Note: the PDK is modified. The flow below ran on ASAP7 with modified .lib files, in which the cells' delays, pin capacitances and power were randomly rescaled. The results are therefore not those of the original ASAP7. The other PDK files (.lef, .gds, wire RC) are unchanged.

### config.mk
export PLATFORM = asap7
export DESIGN_NAME = dmem_arbiter
export DESIGN_NICKNAME = d
export VERILOG_FILES = /design/src/rtl/dmem_pkg.sv /design/src/rtl/dmem_arb_pick.sv /design/src/rtl/dmem_arbiter.sv
export SDC_FILE = /design/constraint.sdc
export NUM_CORES = 1
export LEC_CHECK = 0
export ABC_AREA = 0
export BUFFER_PORTS_ARGS = -buffer_cell BUFx2_ASAP7_75t_R
export CAP_MARGIN = 30
export CELL_PAD_IN_SITES_DETAIL_PLACEMENT = 1
export CELL_PAD_IN_SITES_GLOBAL_PLACEMENT = 1
export CORE_MARGIN = 1.5
export CORE_UTILIZATION = 30
export CORNER = TC
export DETAILED_ROUTE_END_ITERATION = 7
export HOLD_SLACK_MARGIN = 2.0
export PLACE_DENSITY_LB_ADDON = 0.1
export SLEW_MARGIN = 20
export SYNTH_ARGS = -nofsm -noshare
export SYNTH_HDL_FRONTEND = slang
export SYNTH_HIERARCHICAL = 1
export SYNTH_MINIMUM_KEEP_SIZE = 0
export SYNTH_SLANG_ARGS = --single-unit
export TC_NLDM_LIB_FILES = /design/modified/asap7sc7p5t_AO_RVT_TT_nldm_211120.lib /design/modified/asap7sc7p5t_INVBUF_RVT_TT_nldm_220122.lib /design/modified/asap7sc7p5t_OA_RVT_TT_nldm_211120.lib /design/modified/asap7sc7p5t_SIMPLE_RVT_TT_nldm_211120.lib /design/modified/asap7sc7p5t_SEQ_RVT_TT_nldm_220123.lib
### constraint.sdc
# times in ps, capacitances in fF
create_clock -name clk -period 330 [get_ports clk]
set_input_delay 66 -clock clk [delete_from_list [all_inputs] [get_ports clk]]
set_output_delay 66 -clock clk [all_outputs]
set_load 2 [all_outputs]
### src/rtl/dmem_pkg.sv
// rtl/dmem_pkg.sv - shared constants and types for the data memory arbiter
package dmem_pkg;

    localparam int DMEM_DEPTH = 64;

    typedef enum logic [1:0] {
        IDLE  = 2'd0,
        LOCK0 = 2'd1,
        LOCK1 = 2'd2
    } arb_state_t;

    // Master indices; the round-robin pointer holds one of these.
    localparam logic M_CORE = 1'b0;
    localparam logic M_DBG  = 1'b1;

endpackage

### src/rtl/dmem_arb_pick.sv
// rtl/dmem_arb_pick.sv - combinational two-way winner select
//
// Ports:
//   req0, req1   request from master 0 (core) / master 1 (debug)
//   state        arbiter FSM state; a LOCKn state admits only master n
//   ptr          master that wins a contended cycle in IDLE
//   gnt0, gnt1   one-hot (or zero) winner
module dmem_arb_pick
    import dmem_pkg::*;
(
    input  logic       req0,
    input  logic       req1,
    input  arb_state_t state,
    input  logic       ptr,
    output logic       gnt0,
    output logic       gnt1
);

    always_comb begin
        gnt0 = 1'b0;
        gnt1 = 1'b0;
        case (state)
            LOCK0: gnt0 = req0;
            LOCK1: gnt1 = req1;
            default: begin
                if (req0 && req1) begin
                    if (ptr == M_CORE) gnt0 = 1'b1;
                    else               gnt1 = 1'b1;
                end else begin
                    gnt0 = req0;
                    gnt1 = req1;
                end
            end
        endcase
    end

endmodule

### src/rtl/dmem_arbiter.sv
// rtl/dmem_arbiter.sv - two-master arbiter/sequencer in front of single-port data_mem
//
// Ports:
//   clk, rst                     clock, synchronous active-high reset
//   mN_req/we/lock/addr/wdata    master N request (N = 0 core, 1 debug)
//   mN_gnt                       combinational grant, access happens this cycle
//   mN_rvalid/rdata/err          registered response, one cycle after grant
//   mem_we/addr/wd, mem_rd       data_mem port (combinational read)
//
// Build option: DMEM_ARB_RR_EN selects round-robin arbitration on contended
// cycles; without it master 0 always wins and no pointer register exists.
module dmem_arbiter
    import dmem_pkg::*;
#(
    parameter int DEPTH = DMEM_DEPTH,
    parameter int AW    = 32
) (
    input  logic          clk,
    input  logic          rst,
    input  logic          m0_req,
    input  logic          m0_we,
    input  logic          m0_lock,
    input  logic [AW-1:0] m0_addr,
    input  logic [31:0]   m0_wdata,
    input  logic          m1_req,
    input  logic          m1_we,
    input  logic          m1_lock,
    input  logic [AW-1:0] m1_addr,
    input  logic [31:0]   m1_wdata,
    output logic          m0_gnt,
    output logic          m0_rvalid,
    output logic [31:0]   m0_rdata,
    output logic          m0_err,
    output logic          m1_gnt,
    output logic          m1_rvalid,
    output logic [31:0]   m1_rdata,
    output logic          m1_err,
    output logic          mem_we,
    output logic [AW-1:0] mem_addr,
    output logic [31:0]   mem_wd,
    input  logic [31:0]   mem_rd
);

    localparam logic [AW-1:0] DEPTH_W = AW'(DEPTH);

    arb_state_t  state_q, state_d;
    logic        ptr;
    logic        pick0, pick1;
    logic        m0_ok, m1_ok;
    logic        rvalid0_q, rvalid1_q, err0_q, err1_q;
    logic [31:0] rdata0_q, rdata1_q;

    assign m0_ok = (m0_addr < DEPTH_W);
    assign m1_ok = (m1_addr < DEPTH_W);

`ifdef DMEM_ARB_RR_EN
    // Only contended IDLE cycles move the pointer; a lone requester never does.
    always_ff @(posedge clk) begin
        if (rst)                                   ptr <= M_CORE;
        else if (state_q == IDLE && m0_req && m1_req) ptr <= ~ptr;
    end
`else
    assign ptr = M_CORE;
`endif

    dmem_arb_pick u_pick (
        .req0  (m0_req),
        .req1  (m1_req),
        .state (state_q),
        .ptr   (ptr),
        .gnt0  (pick0),
        .gnt1  (pick1)
    );

    // Reset overrides any request so nothing reaches memory in a reset cycle.
    assign m0_gnt = pick0 & ~rst;
    assign m1_gnt = pick1 & ~rst;

    always_comb begin
        mem_we   = 1'b0;
        mem_addr = '0;
        mem_wd   = '0;
        if (m0_gnt) begin
            mem_we   = m0_we & m0_ok;
            mem_addr = m0_addr;
            mem_wd   = m0_wdata;
        end else if (m1_gnt) begin
            mem_we   = m1_we & m1_ok;
            mem_addr = m1_addr;
            mem_wd   = m1_wdata;
        end
    end

    always_comb begin
        state_d = state_q;
        case (state_q)
            IDLE: begin
                if (m0_gnt && m0_lock)      state_d = LOCK0;
                else if (m1_gnt && m1_lock) state_d = LOCK1;
            end
            LOCK0: begin
                if ((m0_gnt && !m0_lock) || (!m0_req && !m0_lock)) state_d = IDLE;
            end
            LOCK1: begin
                if ((m1_gnt && !m1_lock) || (!m1_req && !m1_lock)) state_d = IDLE;
            end
            default: state_d = IDLE;
        endcase
    end

    always_ff @(posedge clk) begin
        if (rst) begin
            state_q   <= IDLE;
            rvalid0_q <= 1'b0;
            rvalid1_q <= 1'b0;
            err0_q    <= 1'b0;
            err1_q    <= 1'b0;
            rdata0_q  <= '0;
            rdata1_q  <= '0;
        end else begin
            state_q   <= state_d;
            rvalid0_q <= m0_gnt & ~m0_we;
            rvalid1_q <= m1_gnt & ~m1_we;
            err0_q    <= m0_gnt & ~m0_ok;
            err1_q    <= m1_gnt & ~m1_ok;
            // rdata only moves on a read response; out-of-range reads return zero.
            if (m0_gnt && !m0_we) rdata0_q <= m0_ok ? mem_rd : 32'h0;
            if (m1_gnt && !m1_we) rdata1_q <= m1_ok ? mem_rd : 32'h0;
        end
    end

    // A reset cycle cancels a response already registered for that cycle.
    assign m0_rvalid = rvalid0_q & ~rst;
    assign m1_rvalid = rvalid1_q & ~rst;
    assign m0_err    = err0_q & ~rst;
    assign m1_err    = err1_q & ~rst;
    assign m0_rdata  = rdata0_q;
    assign m1_rdata  = rdata1_q;

endmodule

### asap7_excerpts/config.mk
# Excerpt of asap7/config.mk
# A value set with ?= is a default, which the design's own settings replace.
export DONT_USE_CELLS          = *x1p*_ASAP7* *xp*_ASAP7*
export DONT_USE_CELLS          += SDF* ICG*
export IO_PLACER_H             ?= M4
export IO_PLACER_V             ?= M5
export PLACE_DENSITY ?= 0.60
export MIN_ROUTING_LAYER       ?= M2
export MIN_CLK_ROUTING_LAYER   ?= M4
export MAX_ROUTING_LAYER       ?= M7
### asap7_excerpts/tech.lef
# Excerpt of asap7/lef/asap7_tech_1x_201209.lef
LAYER M2
  TYPE ROUTING ;
  DIRECTION HORIZONTAL ;
  WIDTH 0.018 ;
  PITCH 0.045 0.036 ;
END M2
LAYER M3
  TYPE ROUTING ;
  DIRECTION VERTICAL ;
  PITCH 0.036 ;
  WIDTH 0.018 ;
END M3
LAYER M4
  TYPE ROUTING ;
  DIRECTION HORIZONTAL ;
  PITCH 0.048 ;
  WIDTH 0.024 ;
END M4
LAYER M5
  TYPE ROUTING ;
  DIRECTION VERTICAL ;
  PITCH 0.048 ;
  WIDTH 0.024 ;
END M5
LAYER M6
  TYPE ROUTING ;
  DIRECTION HORIZONTAL ;
  PITCH 0.064 ;
  WIDTH 0.032 ;
END M6
LAYER M7
  TYPE ROUTING ;
  DIRECTION VERTICAL ;
  PITCH 0.064 ;
  WIDTH 0.032 ;
  TYPE ROUTING ;
  DIRECTION VERTICAL ;
END M7
# Excerpt of asap7/lef/asap7sc7p5t_28_R_1x_220121a.lef
SITE asap7sc7p5t
  CLASS CORE ;
  SIZE 0.054 BY 0.270 ;
END asap7sc7p5t
### asap7_excerpts/setRC.tcl
# Excerpt of asap7/setRC.tcl
# Resistance in kohm and capacitance in fF, per um of wire. Final timing uses extracted values instead.
set_layer_rc -layer M2 -resistance 4.62311E-02 -capacitance 1.84542E-01
set_layer_rc -layer M3 -resistance 3.63251E-02 -capacitance 1.53955E-01
set_layer_rc -layer M4 -resistance 2.03083E-02 -capacitance 1.89434E-01
set_layer_rc -layer M5 -resistance 1.93005E-02 -capacitance 1.71593E-01
set_layer_rc -layer M6 -resistance 1.18619E-02 -capacitance 1.76146E-01
set_layer_rc -layer M7 -resistance 1.25311E-02 -capacitance 1.47030E-01
set_wire_rc -signal -resistance 3.23151E-02 -capacitance 1.73323E-01
set_wire_rc -clock -resistance 5.13971E-02 -capacitance 1.44549E-01
### asap7_excerpts/modified/cells.lib
/* Modified .lib (not the original ASAP7 values) */
/* Excerpt of the modified library that the flow read. Cells: for some kinds of gate, the type with
   the most instances after synthesis (run 1). Some cells of the worst setup path after synthesis
   (run 1) are included. Delay tables are given for some arcs of that path, cut to the rows and
   columns near its slews and loads. Of an arc's conditions, only those that set its delay on the
   path are kept. The other tables are samples, cut to their first index points. Units and nominal
   conditions, the same in each file, are given once. Other cells, attributes and tables are
   omitted. */
/* /design/modified/asap7sc7p5t_AO_RVT_TT_nldm_211120.lib (modified) */
library (asap7sc7p5t_AO_RVT_TT_nldm_211120) {
  delay_model : table_lookup;
  capacitive_load_unit (1,ff);
  leakage_power_unit : "1pW";
  time_unit : "1ps";
  voltage_unit : "1V";
  nom_voltage : 0.7;
  lu_table_template (delay_template_7x7_x1) {
    variable_1 : input_net_transition;
    variable_2 : total_output_net_capacitance;
  }
  power_lut_template (power_template_7x7_x1) {
    variable_1 : input_transition_time;
    variable_2 : total_output_net_capacitance;
  }
  cell (AO32x1_ASAP7_75t_R) {
    area : 0.11664;
    leakage_power () {
      value : 184.369;
    }
    pin (Y) {
      direction : output;
      function : "(A1 * A2 * A3) + (B1 * B2)";
      timing () {
        related_pin : "B1";
        timing_sense : positive_unate;
        timing_type : combinational;
        when : "(A1 * A2 * !A3 * B2)";
        cell_fall (delay_template_7x7_x1) {
          index_1 ("10, 20");
          index_2 ("0.72, 1.44");
          values ( \
            "22.4553, 25.1368", \
            "24.6719, 27.2844" \
          );
        }
      }
      internal_power () {
        related_pin : "B2";
        when : "(!A1 * !A2 * !A3 * B1)";
        rise_power (power_template_7x7_x1) {
          index_1 ("5, 10");
          index_2 ("0.72, 1.44");
          values ( \
            "0.0678038, 0.0702629", \
            "0.0661379, 0.0685687" \
          );
        }
      }
    }
    pin (A1) {
      direction : input;
      capacitance : 0.381823;
    }
    pin (A2) {
      direction : input;
      capacitance : 0.316823;
    }
    pin (A3) {
      direction : input;
      capacitance : 0.353649;
    }
    pin (B1) {
      direction : input;
      capacitance : 0.336719;
    }
    pin (B2) {
      direction : input;
      capacitance : 0.304861;
    }
  }
}
/* /design/modified/asap7sc7p5t_INVBUF_RVT_TT_nldm_220122.lib (modified) */
library (asap7sc7p5t_INVBUF_RVT_TT_nldm_211120) {
  lu_table_template (delay_template_7x7_x1) {
    variable_1 : input_net_transition;
    variable_2 : total_output_net_capacitance;
  }
  power_lut_template (power_template_7x7_x1) {
    variable_1 : input_transition_time;
    variable_2 : total_output_net_capacitance;
  }
  cell (BUFx2_ASAP7_75t_R) {
    area : 0.0729;
    leakage_power () {
      value : 241.474;
    }
    pin (Y) {
      direction : output;
      function : "A";
      internal_power () {
        related_pin : "A";
        rise_power (power_template_7x7_x1) {
          index_1 ("5, 10");
          index_2 ("1.44, 2.88");
          values ( \
            "0.144248, 0.151146", \
            "0.141223, 0.147548" \
          );
        }
      }
    }
    pin (A) {
      direction : input;
      capacitance : 0.427423;
    }
  }
  cell (BUFx6f_ASAP7_75t_R) {
    area : 0.1458;
    pin (Y) {
      direction : output;
      function : "A";
      timing () {
        related_pin : "A";
        timing_sense : positive_unate;
        timing_type : combinational;
        cell_fall (delay_template_7x7_x1) {
          index_1 ("5, 10");
          index_2 ("2.88, 5.76, 11.52");
          values ( \
            "12.5261, 14.3024, 17.2726", \
            "13.9718, 15.7496, 18.7258" \
          );
        }
      }
    }
    pin (A) {
      direction : input;
      capacitance : 0.962296;
    }
  }
  cell (INVx1_ASAP7_75t_R) {
    area : 0.04374;
    leakage_power () {
      value : 95.667;
    }
    pin (Y) {
      direction : output;
      function : "!A";
      timing () {
        related_pin : "A";
        timing_sense : negative_unate;
        timing_type : combinational;
        cell_fall (delay_template_7x7_x1) {
          index_1 ("5, 10");
          index_2 ("1.44, 2.88");
          values ( \
            "5.96132, 9.28545", \
            "7.21332, 10.5341" \
          );
        }
      }
    }
    pin (A) {
      direction : input;
      capacitance : 0.52074;
    }
  }
}
/* /design/modified/asap7sc7p5t_OA_RVT_TT_nldm_211120.lib (modified) */
library (asap7sc7p5t_OA_RVT_TT_nldm_211120) {
  lu_table_template (delay_template_7x7_x1) {
    variable_1 : input_net_transition;
    variable_2 : total_output_net_capacitance;
  }
  cell (OA211x2_ASAP7_75t_R) {
    area : 0.11664;
    pin (Y) {
      direction : output;
      function : "(A1 * B * C) + (A2 * B * C)";
      timing () {
        related_pin : "A2";
        timing_sense : positive_unate;
        timing_type : combinational;
        cell_fall (delay_template_7x7_x1) {
          index_1 ("5, 10");
          index_2 ("1.44, 2.88, 5.76");
          values ( \
            "35.9759, 40.5021, 47.7502", \
            "37.4912, 42.004, 49.2374" \
          );
        }
      }
    }
    pin (A1) {
      direction : input;
      capacitance : 0.449045;
    }
    pin (A2) {
      direction : input;
      capacitance : 0.475555;
    }
    pin (B) {
      direction : input;
      capacitance : 0.362307;
    }
    pin (C) {
      direction : input;
      capacitance : 0.372098;
    }
  }
  cell (OAI21x1_ASAP7_75t_R) {
    area : 0.11664;
    leakage_power () {
      value : 221.334;
    }
    pin (Y) {
      direction : output;
      function : "(!A1 * !A2) + (!B)";
    }
    pin (A1) {
      direction : input;
      capacitance : 1.02341;
    }
    pin (A2) {
      direction : input;
      capacitance : 0.876297;
    }
    pin (B) {
      direction : input;
      capacitance : 1.15063;
    }
  }
}
/* /design/modified/asap7sc7p5t_SIMPLE_RVT_TT_nldm_211120.lib (modified) */
library (asap7sc7p5t_SIMPLE_RVT_TT_nldm_211120) {
  lu_table_template (delay_template_7x7_x1) {
    variable_1 : input_net_transition;
    variable_2 : total_output_net_capacitance;
  }
  cell (AND2x2_ASAP7_75t_R) {
    area : 0.08748;
    leakage_power () {
      value : 194.722;
    }
    pin (Y) {
      direction : output;
      function : "(A * B)";
    }
    pin (A) {
      direction : input;
      capacitance : 0.372161;
    }
    pin (B) {
      direction : input;
      capacitance : 0.405268;
    }
  }
  cell (AND3x1_ASAP7_75t_R) {
    area : 0.08748;
    pin (Y) {
      direction : output;
      function : "(A * B * C)";
      timing () {
        related_pin : "C";
        timing_sense : positive_unate;
        timing_type : combinational;
        cell_fall (delay_template_7x7_x1) {
          index_1 ("5, 10");
          index_2 ("0.72, 1.44");
          values ( \
            "13.2429, 15.5927", \
            "14.842, 17.1836" \
          );
        }
      }
    }
    pin (A) {
      direction : input;
      capacitance : 0.454111;
    }
    pin (B) {
      direction : input;
      capacitance : 0.425822;
    }
    pin (C) {
      direction : input;
      capacitance : 0.425263;
    }
  }
  cell (MAJx2_ASAP7_75t_R) {
    area : 0.13122;
    leakage_power () {
      value : 310.693;
    }
    pin (Y) {
      direction : output;
      function : "(A * B) + (A * C) + (B * C)";
      timing () {
        related_pin : "A";
        timing_sense : positive_unate;
        timing_type : combinational;
        cell_rise (delay_template_7x7_x1) {
          index_1 ("5, 10, 20");
          index_2 ("1.44, 2.88, 5.76");
          values ( \
            "26.822, 31.5815, 39.6627", \
            "28.6478, 33.3978, 41.4787", \
            "32.6515, 37.3829, 45.4628" \
          );
        }
      }
    }
    pin (A) {
      direction : input;
      capacitance : 0.507975;
    }
    pin (B) {
      direction : input;
      capacitance : 0.958553;
    }
    pin (C) {
      direction : input;
      capacitance : 0.815159;
    }
  }
  cell (NAND2x1_ASAP7_75t_R) {
    area : 0.08748;
    leakage_power () {
      value : 135.941;
    }
    pin (Y) {
      direction : output;
      function : "(!A) + (!B)";
      timing () {
        related_pin : "A";
        timing_sense : negative_unate;
        timing_type : combinational;
        cell_rise (delay_template_7x7_x1) {
          index_1 ("5, 10");
          index_2 ("0.72, 1.44");
          values ( \
            "11.8299, 15.2091", \
            "13.7854, 17.2756" \
          );
        }
      }
    }
    pin (A) {
      direction : input;
      capacitance : 0.81195;
    }
    pin (B) {
      direction : input;
      capacitance : 0.812071;
    }
  }
  cell (NOR2x1_ASAP7_75t_R) {
    area : 0.08748;
    leakage_power () {
      value : 139.507;
    }
    pin (Y) {
      direction : output;
      function : "(!A * !B)";
      timing () {
        related_pin : "A";
        timing_sense : negative_unate;
        timing_type : combinational;
        cell_rise (delay_template_7x7_x1) {
          index_1 ("5, 10, 20");
          index_2 ("0.72, 1.44");
          values ( \
            "8.16661, 10.6354", \
            "9.48967, 11.9779", \
            "11.5903, 14.3591" \
          );
        }
      }
    }
    pin (A) {
      direction : input;
      capacitance : 0.851156;
    }
    pin (B) {
      direction : input;
      capacitance : 0.864603;
    }
  }
  cell (OR3x1_ASAP7_75t_R) {
    area : 0.08748;
    leakage_power () {
      value : 167.937;
    }
    pin (Y) {
      direction : output;
      function : "(A) + (B) + (C)";
      timing () {
        related_pin : "A";
        timing_sense : positive_unate;
        timing_type : combinational;
        cell_rise (delay_template_7x7_x1) {
          index_1 ("5, 10, 20");
          index_2 ("0.72, 1.44");
          values ( \
            "10.2446, 12.601", \
            "11.5349, 13.8869", \
            "13.7487, 16.1063" \
          );
        }
      }
    }
    pin (A) {
      direction : input;
      capacitance : 0.508698;
    }
    pin (B) {
      direction : input;
      capacitance : 0.475633;
    }
    pin (C) {
      direction : input;
      capacitance : 0.475879;
    }
  }
  cell (TIELOx1_ASAP7_75t_R) {
    area : 0.04374;
    leakage_power () {
      value : 2.05293;
    }
    pin (L) {
      direction : output;
      function : "0";
    }
  }
}
/* /design/modified/asap7sc7p5t_SEQ_RVT_TT_nldm_220123.lib (modified) */
library (asap7sc7p5t_SEQ_RVT_TT_nldm_220123) {
  lu_table_template (delay_template_7x7) {
    variable_1 : input_net_transition;
    variable_2 : total_output_net_capacitance;
  }
  power_lut_template (passive_power_template_7x1) {
    variable_1 : input_transition_time;
  }
  cell (DFFHQNx1_ASAP7_75t_R) {
    area : 0.2916;
    leakage_power () {
      value : 537.585;
    }
    pin (QN) {
      direction : output;
      function : "IQN";
      timing () {
        related_pin : "CLK";
        timing_sense : non_unate;
        timing_type : rising_edge;
        cell_rise (delay_template_7x7) {
          index_1 ("5, 10, 20");
          index_2 ("0.72, 1.44");
          values ( \
            "33.7576, 37.2661", \
            "35.0001, 38.5126", \
            "37.3461, 40.8596" \
          );
        }
      }
    }
    pin (CLK) {
      direction : input;
      capacitance : 0.465241;
      internal_power () {
        when : "(!D * !QN)";
        fall_power (passive_power_template_7x1) {
          index_1 ("5, 10, 20");
          values ( \
            "0.418901, 0.416396, 0.412089" \
          );
        }
      }
    }
    pin (D) {
      direction : input;
      capacitance : 0.547646;
    }
    ff (IQN,IQNN) {
      clocked_on : "CLK";
      next_state : "!D";
    }
  }
}
(results with the modified .lib)
# After elaboration in Yosys (flattened, before gate mapping)
# Index checks and enable logic that the tools add are counted.
[totals] word_cells=67 in_bits=168 reg_bits=70
[classes] n_eq_ne=5 magnitude_cmp=2 n_reduce_logical=19 muxes=17 n_bitwise=17
[op_table] cell="$mux 32" count=6
[op_table] cell="$lt 32x7->1 const B" count=2
[op_table] cell="$and 1x1->1" count=12
[op_table] cell="$logic_and 1x1->1" count=9
[op_table] cell="$mux 2" count=4
[op_table] cell="$logic_not 1->1" count=6
[op_table] cell="$pmux 2 s3" count=1
[op_table] cell="$not 1->1" count=5
[op_table] cell="$mux 1" count=4
[op_table] cell="$ne 2x2->1 const B" count=2
[op_table] cell="$pmux 1 s2" count=2
[op_table] cell="$ne 3x3->1 const B" count=1
[op_table] cell="$reduce_and 3->1" count=1
[op_table] cell="$eq 2x1->1 const B" count=1
[op_table] cell="$eq 2x2->1 const B" count=1
[op_table] cell="$logic_not 2->1" count=1
[op_table] cell="$logic_or 1x1->1" count=2

# Logic depth before layout (Yosys ltp)
# Gate-level depths: netlist (run 1).
[logic_depth] depth_word=8 ltp_mapped=10 mapped_depth_nobuf=8

# Modules after synthesis
# Netlist (run 1), hierarchy kept.
[by_module_without_submodules] module="dmem_arbiter" area_each_um2=63.408 instances=1 cells_each=553 seq_area_each_um2=20.412
[by_module_without_submodules] module="dmem_arb_pick" area_each_um2=0.919 instances=1 cells_each=10 seq_area_each_um2=0.000

# Worst setup path before layout (run 1)
# No wires, ideal clock.
[synth_path] kind="input-to-output" startpoint="in m0_req" endpoint="out mem_addr[0]" stages=9 t_arrival_ps=229.2 path_slack_ps=34.8 required_ps=264.0 n_path_buf=4 cell_sequence="INVx1 -> OA211x2 -> AO21x1 -> BUFx6f -> AND3x1 -> BUFx2 -> BUFx2 -> AO32x1 -> BUFx2"
[synth_between] elab_chain_len=6
[synth_rtl] item="start: declaration" line_no="dmem_arbiter.sv:20" source="input logic m0_req,"
[synth_rtl] item="$logic_and 1x1->1" line_no="dmem_arb_pick.sv:26" source="if (req0 && req1) begin"
[synth_rtl] item="$mux 1" line_no="dmem_arb_pick.sv:26"
[synth_rtl] item="$pmux 1 s2" line_no="dmem_arb_pick.sv:22" source="case (state)"
[synth_rtl] item="named net pick1" line_no="dmem_arbiter.sv:48" source="logic pick0, pick1;"
[synth_rtl] item="$and 1x1->1" line_no="dmem_arbiter.sv:77" source="assign m1_gnt = pick1 & ~rst;"
[synth_rtl] item="$mux 32" line_no="dmem_arbiter.sv:87" source="end else if (m1_gnt) begin"
[synth_rtl] item="$mux 32" line_no="dmem_arbiter.sv:83" source="if (m0_gnt) begin"
[synth_rtl] item="end: declaration" line_no="dmem_arbiter.sv:39" source="output logic [AW-1:0] mem_addr,"
# The timed path passes the listed nets, and every way through them passes these cells.

# Final worst setup path (run 1)
[layout_path] startpoint="reg state_q[1]" endpoint="out mem_addr[29]"
[layout_between] elab_chain_len=5
[layout_rtl] item="start: declaration" line_no="dmem_arbiter.sv:46" source="arb_state_t state_q, state_d;"
[layout_rtl] item="start signal: assignment" line_no="dmem_arbiter.sv:121" source="state_q <= state_d;"
[layout_rtl] item="$eq 2x2->1 or $eq 2x1->1 (tied branches)" line_no="dmem_arb_pick.sv:22"
[layout_rtl] item="$pmux 1 s2 *" line_no="dmem_arb_pick.sv:22"
[layout_rtl] item="named net pick1" line_no="dmem_arbiter.sv:48"
[layout_rtl] item="$and 1x1->1 *" line_no="dmem_arbiter.sv:77"
[layout_rtl] item="$mux 32 *" line_no="dmem_arbiter.sv:87"
[layout_rtl] item="$mux 32 *" line_no="dmem_arbiter.sv:83"
# Mark *: on every way through the listed nets, which the timed path passes. The rest lies on a longest branch.

# Use of the excerpt's cells after synthesis (run 1)
[synth_cell_usage] cell_type="BUFx2" count=108 total_area_um2=7.873
[synth_cell_usage] cell_type="INVx1" count=73 total_area_um2=3.193
[synth_cell_usage] cell_type="DFFHQNx1" count=70 total_area_um2=20.412
[synth_cell_usage] cell_type="OR3x1" count=69 total_area_um2=6.036
[synth_cell_usage] cell_type="NAND2x1" count=66 total_area_um2=5.774
[synth_cell_usage] cell_type="AO32x1" count=64 total_area_um2=7.465
[synth_cell_usage] cell_type="OAI21x1" count=64 total_area_um2=7.465
[synth_cell_usage] cell_type="AND2x2" count=6 total_area_um2=0.525
[synth_cell_usage] cell_type="NOR2x1" count=5 total_area_um2=0.437
[synth_cell_usage] cell_type="BUFx6f" count=3 total_area_um2=0.437
[synth_cell_usage] cell_type="AND3x1" count=3 total_area_um2=0.262
[synth_cell_usage] cell_type="OA211x2" count=2 total_area_um2=0.233
[synth_cell_usage] cell_type="MAJx2" count=1 total_area_um2=0.131
[synth_cell_usage] cell_type="TIELOx1" count=1 total_area_um2=0.044
[synth_cell_usage] cell_type="other types (11)" count=28 total_area_um2=4.039
[synth_cell_usage] cell_type="total" count=563 total_area_um2=64.327

# Worst setup path after synthesis (run 1), arc by arc
# No wires, ideal clock.
[synth_path_start] kind="input-to-output" input_arrival_ps=66.0
[synth_arcs] cell_type="INVx1" pins="A -> Y" edges="rise -> fall" input_transition_ps=0.0 output_load_fF=1.80 cell_delay_ps=5.5
[synth_arcs] cell_type="OA211x2" pins="A2 -> Y" edges="fall -> fall" input_transition_ps=9.4 output_load_fF=0.43 cell_delay_ps=34.2
[synth_arcs] cell_type="AO21x1" pins="B -> Y" edges="fall -> fall" input_transition_ps=13.8 output_load_fF=0.96 cell_delay_ps=18.3
[synth_arcs] cell_type="BUFx6f" pins="A -> Y" edges="fall -> fall" input_transition_ps=8.7 output_load_fF=1.76 cell_delay_ps=12.9
[synth_arcs] cell_type="AND3x1" pins="C -> Y" edges="fall -> fall" input_transition_ps=5.3 output_load_fF=0.85 cell_delay_ps=13.8
[synth_arcs] cell_type="BUFx2" pins="A -> Y" edges="fall -> fall" input_transition_ps=8.0 output_load_fF=4.30 cell_delay_ps=19.8
[synth_arcs] cell_type="BUFx2" pins="A -> Y" edges="fall -> fall" input_transition_ps=14.9 output_load_fF=3.37 cell_delay_ps=20.4
[synth_arcs] cell_type="AO32x1" pins="B1 -> Y" edges="fall -> fall" input_transition_ps=12.6 output_load_fF=0.43 cell_delay_ps=22.0
[synth_arcs] cell_type="BUFx2" pins="A -> Y" edges="fall -> fall" input_transition_ps=7.8 output_load_fF=2.00 cell_delay_ps=16.3
[synth_capture] t_arrival_ps=229.2 required_ps=264.0 path_slack_ps=34.8

(results with the modified .lib)
==> summary.md, run 1 <==
| Metric | Value |
|---|---|
| Crit-path cells | `INVx2 > OA211x2 > AO21x2 > AND3x4 > BUFx12f > AO32x1 > BUFx2` |
| Commonest cells after routing, fill and taps aside | `BUFx2, INVx1, DFFHQNx1` |
| Area of the multi-input gates | `30.9 um^2` |
| Routed wire length | `approximately 2.3 mm` |
| Most common cell after layout, fill and taps aside | `BUFx2` |
| Layout area overhead | `29.0%` |
| Setup ws final | `10.6 ps` |
| Post-Syn Area | `roughly 64 um^2` |
| GRT overflow | `0` |
| Critical path class | `reg -> out` |
| Syn avg cell area | `0.114 um^2` |
| Die ar. | `311 um^2` |
| Pre-antenna DRT Iters | `4` |
| Number of cells after detailed placement | `866` |
| CP max stage delay | `approximately 43 ps` |
| Status | `finished, final reports clean` |
| Crit path DAT | `253 ps` |
| Final hold slack | `approximately 46 ps` |
| DRC | `0` |
| H-Tree Depth | `3` |
| N_diodes | `0` |
| Cell variety after synth | `25` |
| Detail Route Antenna Nets | `0` |
| Register Area | `a little over 20 um^2` |
| Number of synthesized register bits | `70` |
| Worst-path maximum fanout | `27` |
| Area leader, netlist | `DFFHQNx1` |
| Ys Warns | `33` |
| Yosys top cell area share | `0.317` |
| Finished Core Util | `0.398` |
| GRT Total Usage | `0.0854` |
| DR WL/cell | `~2.6 um` |
| Fin crit share | `0.968` |
| Critical Path End Type | `output pin` |
| Pwr Density | `roughly 5400 mW/mm^2` |
| Register area share after synthesis | `0.317` |
| Worst-skew pair later-pin latency | `around 47 ps` |
| Dpl hpwl | `roughly 1.8 mm` |
| Initial DRC Count | `146` |
| Number of global-route vias before repair | `5984` |
| Least-Margin Pin Slew | `about 150 ps` |
| Post-layout minimum cycle time | `319 ps` |
| Bufs on Longest Clock Path | `2` |
| Core box area | `between 200 and 250 um^2` |
| CTS Sinks | `70` |
| Fraction of registers with async set/reset | `0` |
| Max VDD drop | `roughly 0.0014 V` |
| Port Buffer Count | `between 300 and 400` |
| Type of origin of the critical path | `flip-flop` |
| Fillers | `between 1000 and 1500` |
| Non-filler cells, final | `~900` |
| Final setup viols | `0` |
| Hold/Removal Path Class | `reg -> reg` |
| Final setup TNS | `0 ps` |
| Final Hold Fails | `0` |
| RSZ-0062 raised after global routing | `false` |
| GPL Wtd Cong | `roughly 0.65` |
| Fraction of layout cells with a size suffix above 1 | `0.449` |
| Synth top area cells | `DFFHQNx1, BUFx2, AO32x1` |
| Row cnt | `53` |
| Post-route cell area | `about 83 um^2` |
| Main synth FF type | `DFFHQNx1` |
| Slew margin rel. | `0.530` |
| TritonCTS clock tree | `built` |
| Largest net degree at the start of global routing | `72` |
| Starting density of the core | `0.308` |
| Clock Pin Slew Worst Setup and Hold Paths | `roughly 16 ps` |
| Chip width | `between 15 and 20 um` |
| Final nets | `roughly 940` |
| Total power | `445 uW` |
| Worst slack at placement | `23.3 ps` |
| Max Cap Viol | `0` |
| Pins over their slew limit | `0` |
| Via Count | `5968` |
| Root Buffer | `BUFx4` |
| Fmax | `between 3 and 4 GHz` |
| First-pass GRT wire length | `about 3.3 mm` |
| Clk_skew | `2.18 ps` |
| Area after DPL | `between 80 and 90 um^2` |
| Vias per cell | `roughly 6.8` |
| Leak pwr | `144 nW` |
| Chip height | `17.6 um` |
| Total CTS buffers | `9` |
| Req. time, crit path | `around 260 ps` |
| I/O pins | `~300` |
| Synth Instances | `~560` |
| CP max stage cell | `DFFHQNx1` |
[power breakdown]
part	leakage, nW	internal [mW]	switching (mW)	total, mW
sequential	35.9	0.185	0.000684	0.185
clock	3.52	0.0697	0.0824	0.152
combinational	105	0.0489	0.0583	0.107
total	144	0.303	0.141	0.445
[critical path: cells and delay by family, from the launching register on]
| kind | cells | cell delay (ps) |
|---|---|---|
| simple gates | 1 | 27 |
| buf+inv | 3 | 43 |
| compound gates | 3 | 86 |
| flops | 1 | 43 |
[state kept, by name, summed over array words and instances (netlist names)]
name and cells:
rvalid0_q 1, rvalid1_q 1, err0_q 1, err1_q 1, state_q 2, m0_rdata 32
m1_rdata 32
[cells by family after synthesis]
group	share of synthesized area
AOI/OAI and AO/OA	0.246
adders and majority gates	0.00204
buffers and inverters	0.204
DFF	0.317
other	0.000680
and+or+nand+nor	0.230
[repair_timing]
action	4_1_cts	5_1_grt
setup buffers	0	4
hold endpoints to repair	0	0
hold buffers	0	0
pin swaps	0	2
endpoints found under the setup margin	54	54
gates cloned	0	1
resized for setup	3	6
[Yosys cell counts (2+ instances only)]
cell type / count
OR4x1: 7
OR4x2: 3
NOR2x1: 5
OAI21x1: 64
BUFx6f: 3
OR5x1: 4
AO21x1: 2
AO32x1: 64
DFFHQNx1: 70
BUFx2: 108
BUFx12f: 6
INVx1: 73
AND3x1: 3
NAND2x1: 66
OA211x2: 2
OR3x1: 69
AND2x2: 6
[area by class of cell]
cell class / count / area share
Clock buffer: 12 / 0.0179
Clock inverter: 1 / 0.000879
Inverter: 74 / 0.0395
Multi-Input combinational cell: 301 / 0.372
Sequential cell: 70 / 0.246
Tap cell: 106 / 0.0373
Tie cell: 3 / 0.00158
Timing Repair Buffer: 317 / 0.285
[final timing paths]
path	endpoint	slack (ps)	startpoint	cells after the start
worst max-delay path	mem_addr[29]	11	state_q[1]	7
worst min-delay path	state_q[0]	46	state_q[1]	1
worst max register to register	m0_rdata[6]	44	state_q[1]	8
worst min register to register	state_q[0]	46	state_q[1]	1
[routing by layer]
layer / routed length (um) / GRT usage
M5: 189 / 0.0458
M2: 721 / 0.147
M3: 960 / 0.155
M7: 0 / 0
M6: 0 / 0
M4: 384 / 0.0763
(Power assumes the default switching activity.)
==> inputs of run 2 (changes only) <==
Settings changed: CELL_PAD_IN_SITES_DETAIL_PLACEMENT 1 to unset, CELL_PAD_IN_SITES_GLOBAL_PLACEMENT 1 to unset.
(results with the modified .lib)
==> run 2 against run 1 <==
Net effect:
- global-route usage shrank 0.64 points
- register-to-register slack got worse by 4 ps
- clock-buffer cell count is 2 higher
- total power grew 3.5%
- combinational power about the same
- worst hold slack worse by 0.44 ps
- critical path type unchanged
==> summary.md, run 2 (same netlist as run 1, synthesis figures left out) <==
| Metric | Value |
|---|---|
| Type of origin of the critical path | `flip-flop` |
| Pins over their slew limit | `0` |
| Clk_skew | `between 2 and 2.5 ps` |
| WL M3 | `roughly 880 um` |
| Leak pwr | `roughly 150 nW` |
| DRC | `0` |
| Final nets | `945` |
| DR WL/cell | `2.38 um` |
| Crit-path cells | `INVx2 > OA211x2 > AO21x1 > AND3x4 > BUFx4f > AO32x1 > BUFx2` |
| Chip height | `17.6 um` |
| GPL Wtd Cong | `approximately 0.61` |
| Die ar. | `slightly above 300 um^2` |
| Bufs on Longest Clock Path | `2` |
| Root Buffer | `BUFx4` |
| Largest net degree at the start of global routing | `71` |
| Hold/Removal Path Class | `in -> reg` |
| Status | `finished, final reports clean` |
| Via Count | `5969` |
| N_diodes | `0` |
| Critical path class | `reg -> out` |
| Pwr Density | `approximately 5500 mW/mm^2` |
| Clock Pin Slew Worst Setup and Hold Paths | `around 18 ps` |
| I/O pins | `303` |
| Total CTS buffers | `9` |
| CP max stage cell | `DFFHQNx1` |
| GRT Total Usage | `0.0790` |
| CP delay by family, top | `compound AO/OA/AOI/OAI gates` |
| Pre-antenna DRT Iters | `5` |
| Vias per cell | `6.72` |
| Core box area | `roughly 210 um^2` |
| GRT overflow | `0` |
| Routed wire length | `roughly 2.1 mm` |
| WL M4 | `350 um` |
| M2 wire length | `695 um` |
| First-pass GRT wire length | `3.06 mm` |
| Final Hold Fails | `0` |
| Crit path DAT | `around 250 ps` |
| RSZ-0062 raised after global routing | `true` |
| Fraction of layout cells with a size suffix above 1 | `0.450` |
| Post-route cell area | `~83 um^2` |
| CP max stage delay | `43 ps` |
| Post-layout minimum cycle time | `roughly 320 ps` |
| Fmax | `3.12 GHz` |
| Commonest cells after routing, fill and taps aside | `BUFx2, INVx1, DFFHQNx1` |
| Slew margin rel. | `0.525` |
| Layout area overhead | `29.6%` |
| Max Cap Viol | `0` |
| Fillers | `between 1000 and 1500` |
| Most common cell after layout, fill and taps aside | `BUFx2` |
| Dpl hpwl | `around 1.6 mm` |
| Port Buffer Count | `~300` |
| Worst-path maximum fanout | `22` |
| Critical Path End Type | `output pin` |
| Detail Route Antenna Nets | `0` |
| TritonCTS clock tree | `built` |
| Worst Path Buf+Inv | `3` |
| Req. time, crit path | `roughly 260 ps` |
| Area after DPL | `80.8 um^2` |
| Max VDD drop | `about 0.0014 V` |
| CTS Sinks | `70` |
| H-Tree Depth | `3` |
| Number of global-route vias before repair | `between 5000 and 6000` |
| Worst-skew pair later-pin latency | `about 47 ps` |
| Final hold slack | `approximately 46 ps` |
| Starting density of the core | `0.308` |
| Least-Margin Pin Slew | `152 ps` |
| Fin crit share | `0.972` |
| Final setup viols | `0` |
| Initial DRC Count | `162` |
| Row cnt | `53` |
| Chip width | `approximately 18 um` |
[run 2: worst reg2reg max path: stages, from the launching register on]
cell,delay (ps)
DFFHQNx1,43
INVx2,11
MAJx2,37
NOR2x1,13
BUFx3,45
AND3x1,35
BUFx3,39
NAND2x1,38
OAI21x1,17
[run 2: per-stage QoR]
step                setup slack (ps)  std cells  utilization  setup TNS (ps)  total power [mW]
floorplan                       34.8        565            -               0             0.257
global placement                22.4        868        0.387               0             0.295
detailed placement              19.2        868        0.387               0             0.296
CTS                             4.64        885        0.398               0             0.464
global route                   -1.24        888        0.400           -9.22             0.479
finish                          9.20        888        0.400               0             0.460
[run 2: timing repair]
action | in CTS | in global routing
setup buffers | 0 | 3
cloned | 1 | 0
setup endpoints to repair | 48 | 64
gates resized for setup | 8 | 3
hold buffers | 0 | 0
[run 2: worst paths after layout]
| check | startpoint | to | slack, ps | cells after the start |
|---|---|---|---|---|
| setup / recovery | state_q[1] | mem_wd[17] | 9 | 7 |
| hold / removal | mem_rd[24] | m0_rdata[24] | 46 | 3 |
| setup reg to reg | state_q[1] | m0_rdata[6] | 39 | 8 |
| hold reg to reg | state_q[1] | state_q[0] | 46 | 1 |
[run 2: power breakdown]
group | internal (mW) | switching, mW | total (mW)
clock network | 0.0817 | 0.0875 | 0.169
registers | 0.184 | 0.000675 | 0.185
logic | 0.0484 | 0.0575 | 0.106
[run 2: cell type report]
class	count	area (um^2)	share of cell area
Clock inverter	2	0.175	0.00210
Inverter	74	3.28	0.0394
Multi-Input combinational cell	301	30.9	0.370
Tap cell	106	3.09	0.0371
Tie cell	3	0.131	0.00157
Timing Repair Buffer	318	23.7	0.284
Sequential cell	70	20.4	0.245
Clock buffer	14	1.74	0.0208
[run 2: routing by layer]
| layer | vias to the layer above | track usage |
|---|---|---|
| M5 | 2 | 0.0472 |
| M2 | 2979 | 0.146 |
| M3 | 519 | 0.138 |
| M4 | 165 | 0.0630 |
| M1 | 2302 | - |
| M7 | - | 0 |
| M6 | 2 | 0 |
==> inputs of run 3 (changes only) <==
Settings changed: RECOVER_POWER set to 100.
(results with the modified .lib)
==> run 3 against run 2 <==
Net effect:
- sequential power barely moved
- sequential share of layout area did not move
- clock power barely moved
- critical path depth did not move
- clock skew barely moved
- critical endpoint unchanged
- largest cell class unchanged
==> summary.md, run 3 (same netlist as run 1, synthesis figures left out) <==
| Metric | Value |
|---|---|
| Worst Path Buf+Inv | `3` |
| DR WL/cell | `between 2 and 2.5 um` |
| Area after DPL | `about 81 um^2` |
| Reg2Reg Depth | `8` |
| Via Count | `just under 6000` |
| Layout area overhead | `29.6%` |
| Final Hold Fails | `0` |
| Hold depth | `3` |
| Hold/Removal Path Class | `in -> reg` |
| Worst-path maximum fanout | `22` |
| Req. time, crit path | `264 ps` |
| Largest net degree at the start of global routing | `slightly above 70` |
| Number of global-route vias before repair | `between 5000 and 6000` |
| Core box area | `209 um^2` |
| Die ar. | `311 um^2` |
| Number of cells after detailed placement | `868` |
| DRC | `0` |
| Final setup viols | `0` |
| R2R Setup Slk | `39 ps` |
| CP max stage delay | `about 43 ps` |
| Critical path depth | `7` |
| Dpl hpwl | `approximately 1.6 mm` |
| Chip height | `~18 um` |
| Fin crit share | `0.972` |
| Fraction of layout cells with a size suffix above 1 | `0.450` |
| CTS Sinks | `70` |
| Pins over their slew limit | `0` |
| N_diodes | `0` |
| H-Tree Depth | `3` |
| CP delay by family, top | `compound AO/OA/AOI/OAI gates` |
| Post-route cell area | `83.4 um^2` |
| CP max stage cell | `DFFHQNx1` |
| Post-layout minimum cycle time | `~320 ps` |
| Status | `finished, final reports clean` |
| Fillers | `roughly 1100` |
| I/O pins | `around 300` |
| Commonest cells after routing, fill and taps aside | `BUFx2, INVx1, DFFHQNx1` |
| Bufs on Longest Clock Path | `2` |
| Chip width | `between 15 and 20 um` |
| Vias per cell | `around 6.7` |
| Most common cell after layout, fill and taps aside | `BUFx2` |
| Row cnt | `53` |
| Starting density of the core | `0.308` |
| Final nets | `between 900 and 1000` |
| Detail Route Antenna Nets | `0` |
| Total CTS buffers | `9` |
| Slew margin rel. | `0.523` |
| Pre-antenna DRT Iters | `5` |
| Pwr Density | `around 5500 mW/mm^2` |
| Leak pwr | `approximately 150 nW` |
| Critical Path End Type | `output pin` |
| Max VDD drop | `about 0.0014 V` |
| Crit-path cells | `INVx2 > OA211x2 > AO21x1 > AND3x4 > BUFx4f > AO32x1 > BUFx2` |
| Least-Margin Pin Slew | `roughly 150 ps` |
| Port Buffer Count | `a little over 300` |
| Max Cap Viol | `0` |
| Fmax | `just over 3 GHz` |
| First-pass GRT wire length | `approximately 3 mm` |
| RSZ-0062 raised after global routing | `true` |
| GRT Total Usage | `0.0790` |
| Non-filler cells, final | `roughly 890` |
| Critical path class | `reg -> out` |
| Root Buffer | `BUFx4` |
| Type of origin of the critical path | `flip-flop` |
| TritonCTS clock tree | `built` |
| Crit path DAT | `approximately 250 ps` |
| Clock Pin Slew Worst Setup and Hold Paths | `~18 ps` |
| Routed wire length | `roughly 2.1 mm` |
| GPL Wtd Cong | `slightly above 0.6` |
| Final setup TNS | `0 ps` |
| Worst-skew pair later-pin latency | `47 ps` |
| Finished Core Util | `0.400` |
| Initial DRC Count | `162` |
| GRT overflow | `0` |
| Clk_skew | `approximately 2.2 ps` |
-- run 3: metal layers --
layer	wire length, um	vias to the layer above	track usage	share of wire
M7	0	-	0	0
M6	0	2	0	0
M5	195	2	0.0472	0.092
M4	348	165	0.0630	0.16
M3	875	516	0.138	0.41
M2	697	2981	0.146	0.33
M1	-	2302	-	-
-- run 3: timing repair --
action	4_1_cts	5_1_grt
hold buffers	0	0
gates resized for setup	8	3
setup buffers	0	3
pin swaps	0	0
hold endpoints to repair	0	0
setup endpoints to repair	48	64
gates cloned	1	0
-- run 3: worst paths after layout --
kind / from / endpoint
setup / recovery: state_q[1] / mem_wd[17]
hold / removal: mem_rd[24] / m0_rdata[24]
setup reg to reg: state_q[1] / m0_rdata[6]
hold reg to reg: state_q[1] / state_q[0]
-- run 3: layout make-up --
cell class | instances | area (um^2) | share of cell area
clock buffers | 14 | 1.74 | 0.0208
clock inverters | 2 | 0.175 | 0.00210
inverters | 74 | 3.28 | 0.0394
multi-input cells | 301 | 30.9 | 0.370
flip-flops and latches | 70 | 20.4 | 0.245
well taps | 106 | 3.09 | 0.0371
tie cells | 3 | 0.131 | 0.00157
repair buffers | 318 | 23.7 | 0.284
-- run 3: metrics by stage --
stage | hold WS [ps] | power (mW) | setup slack (ps)
after floorplan | 44.9 | 0.257 | 34.8
after global placement | 43.0 | 0.295 | 22.4
after detailed placement | 41.8 | 0.296 | 19.2
after CTS | 43.2 | 0.464 | 4.64
after global routing | 42.1 | 0.479 | -1.24
final | 45.5 | 0.460 | 9.20
-- run 3: worst min-delay path, stage by stage --
cell	delay, ps
BUFx2	13
NAND2x1	13
OAI21x1	11
-- run 3: report_power, final --
part           internal [mW]  switching, mW  leakage [nW]
logic                 0.0484         0.0576           105
registers              0.184       0.000675          35.9
clock network         0.0817         0.0875          4.34
total                  0.314          0.146           145
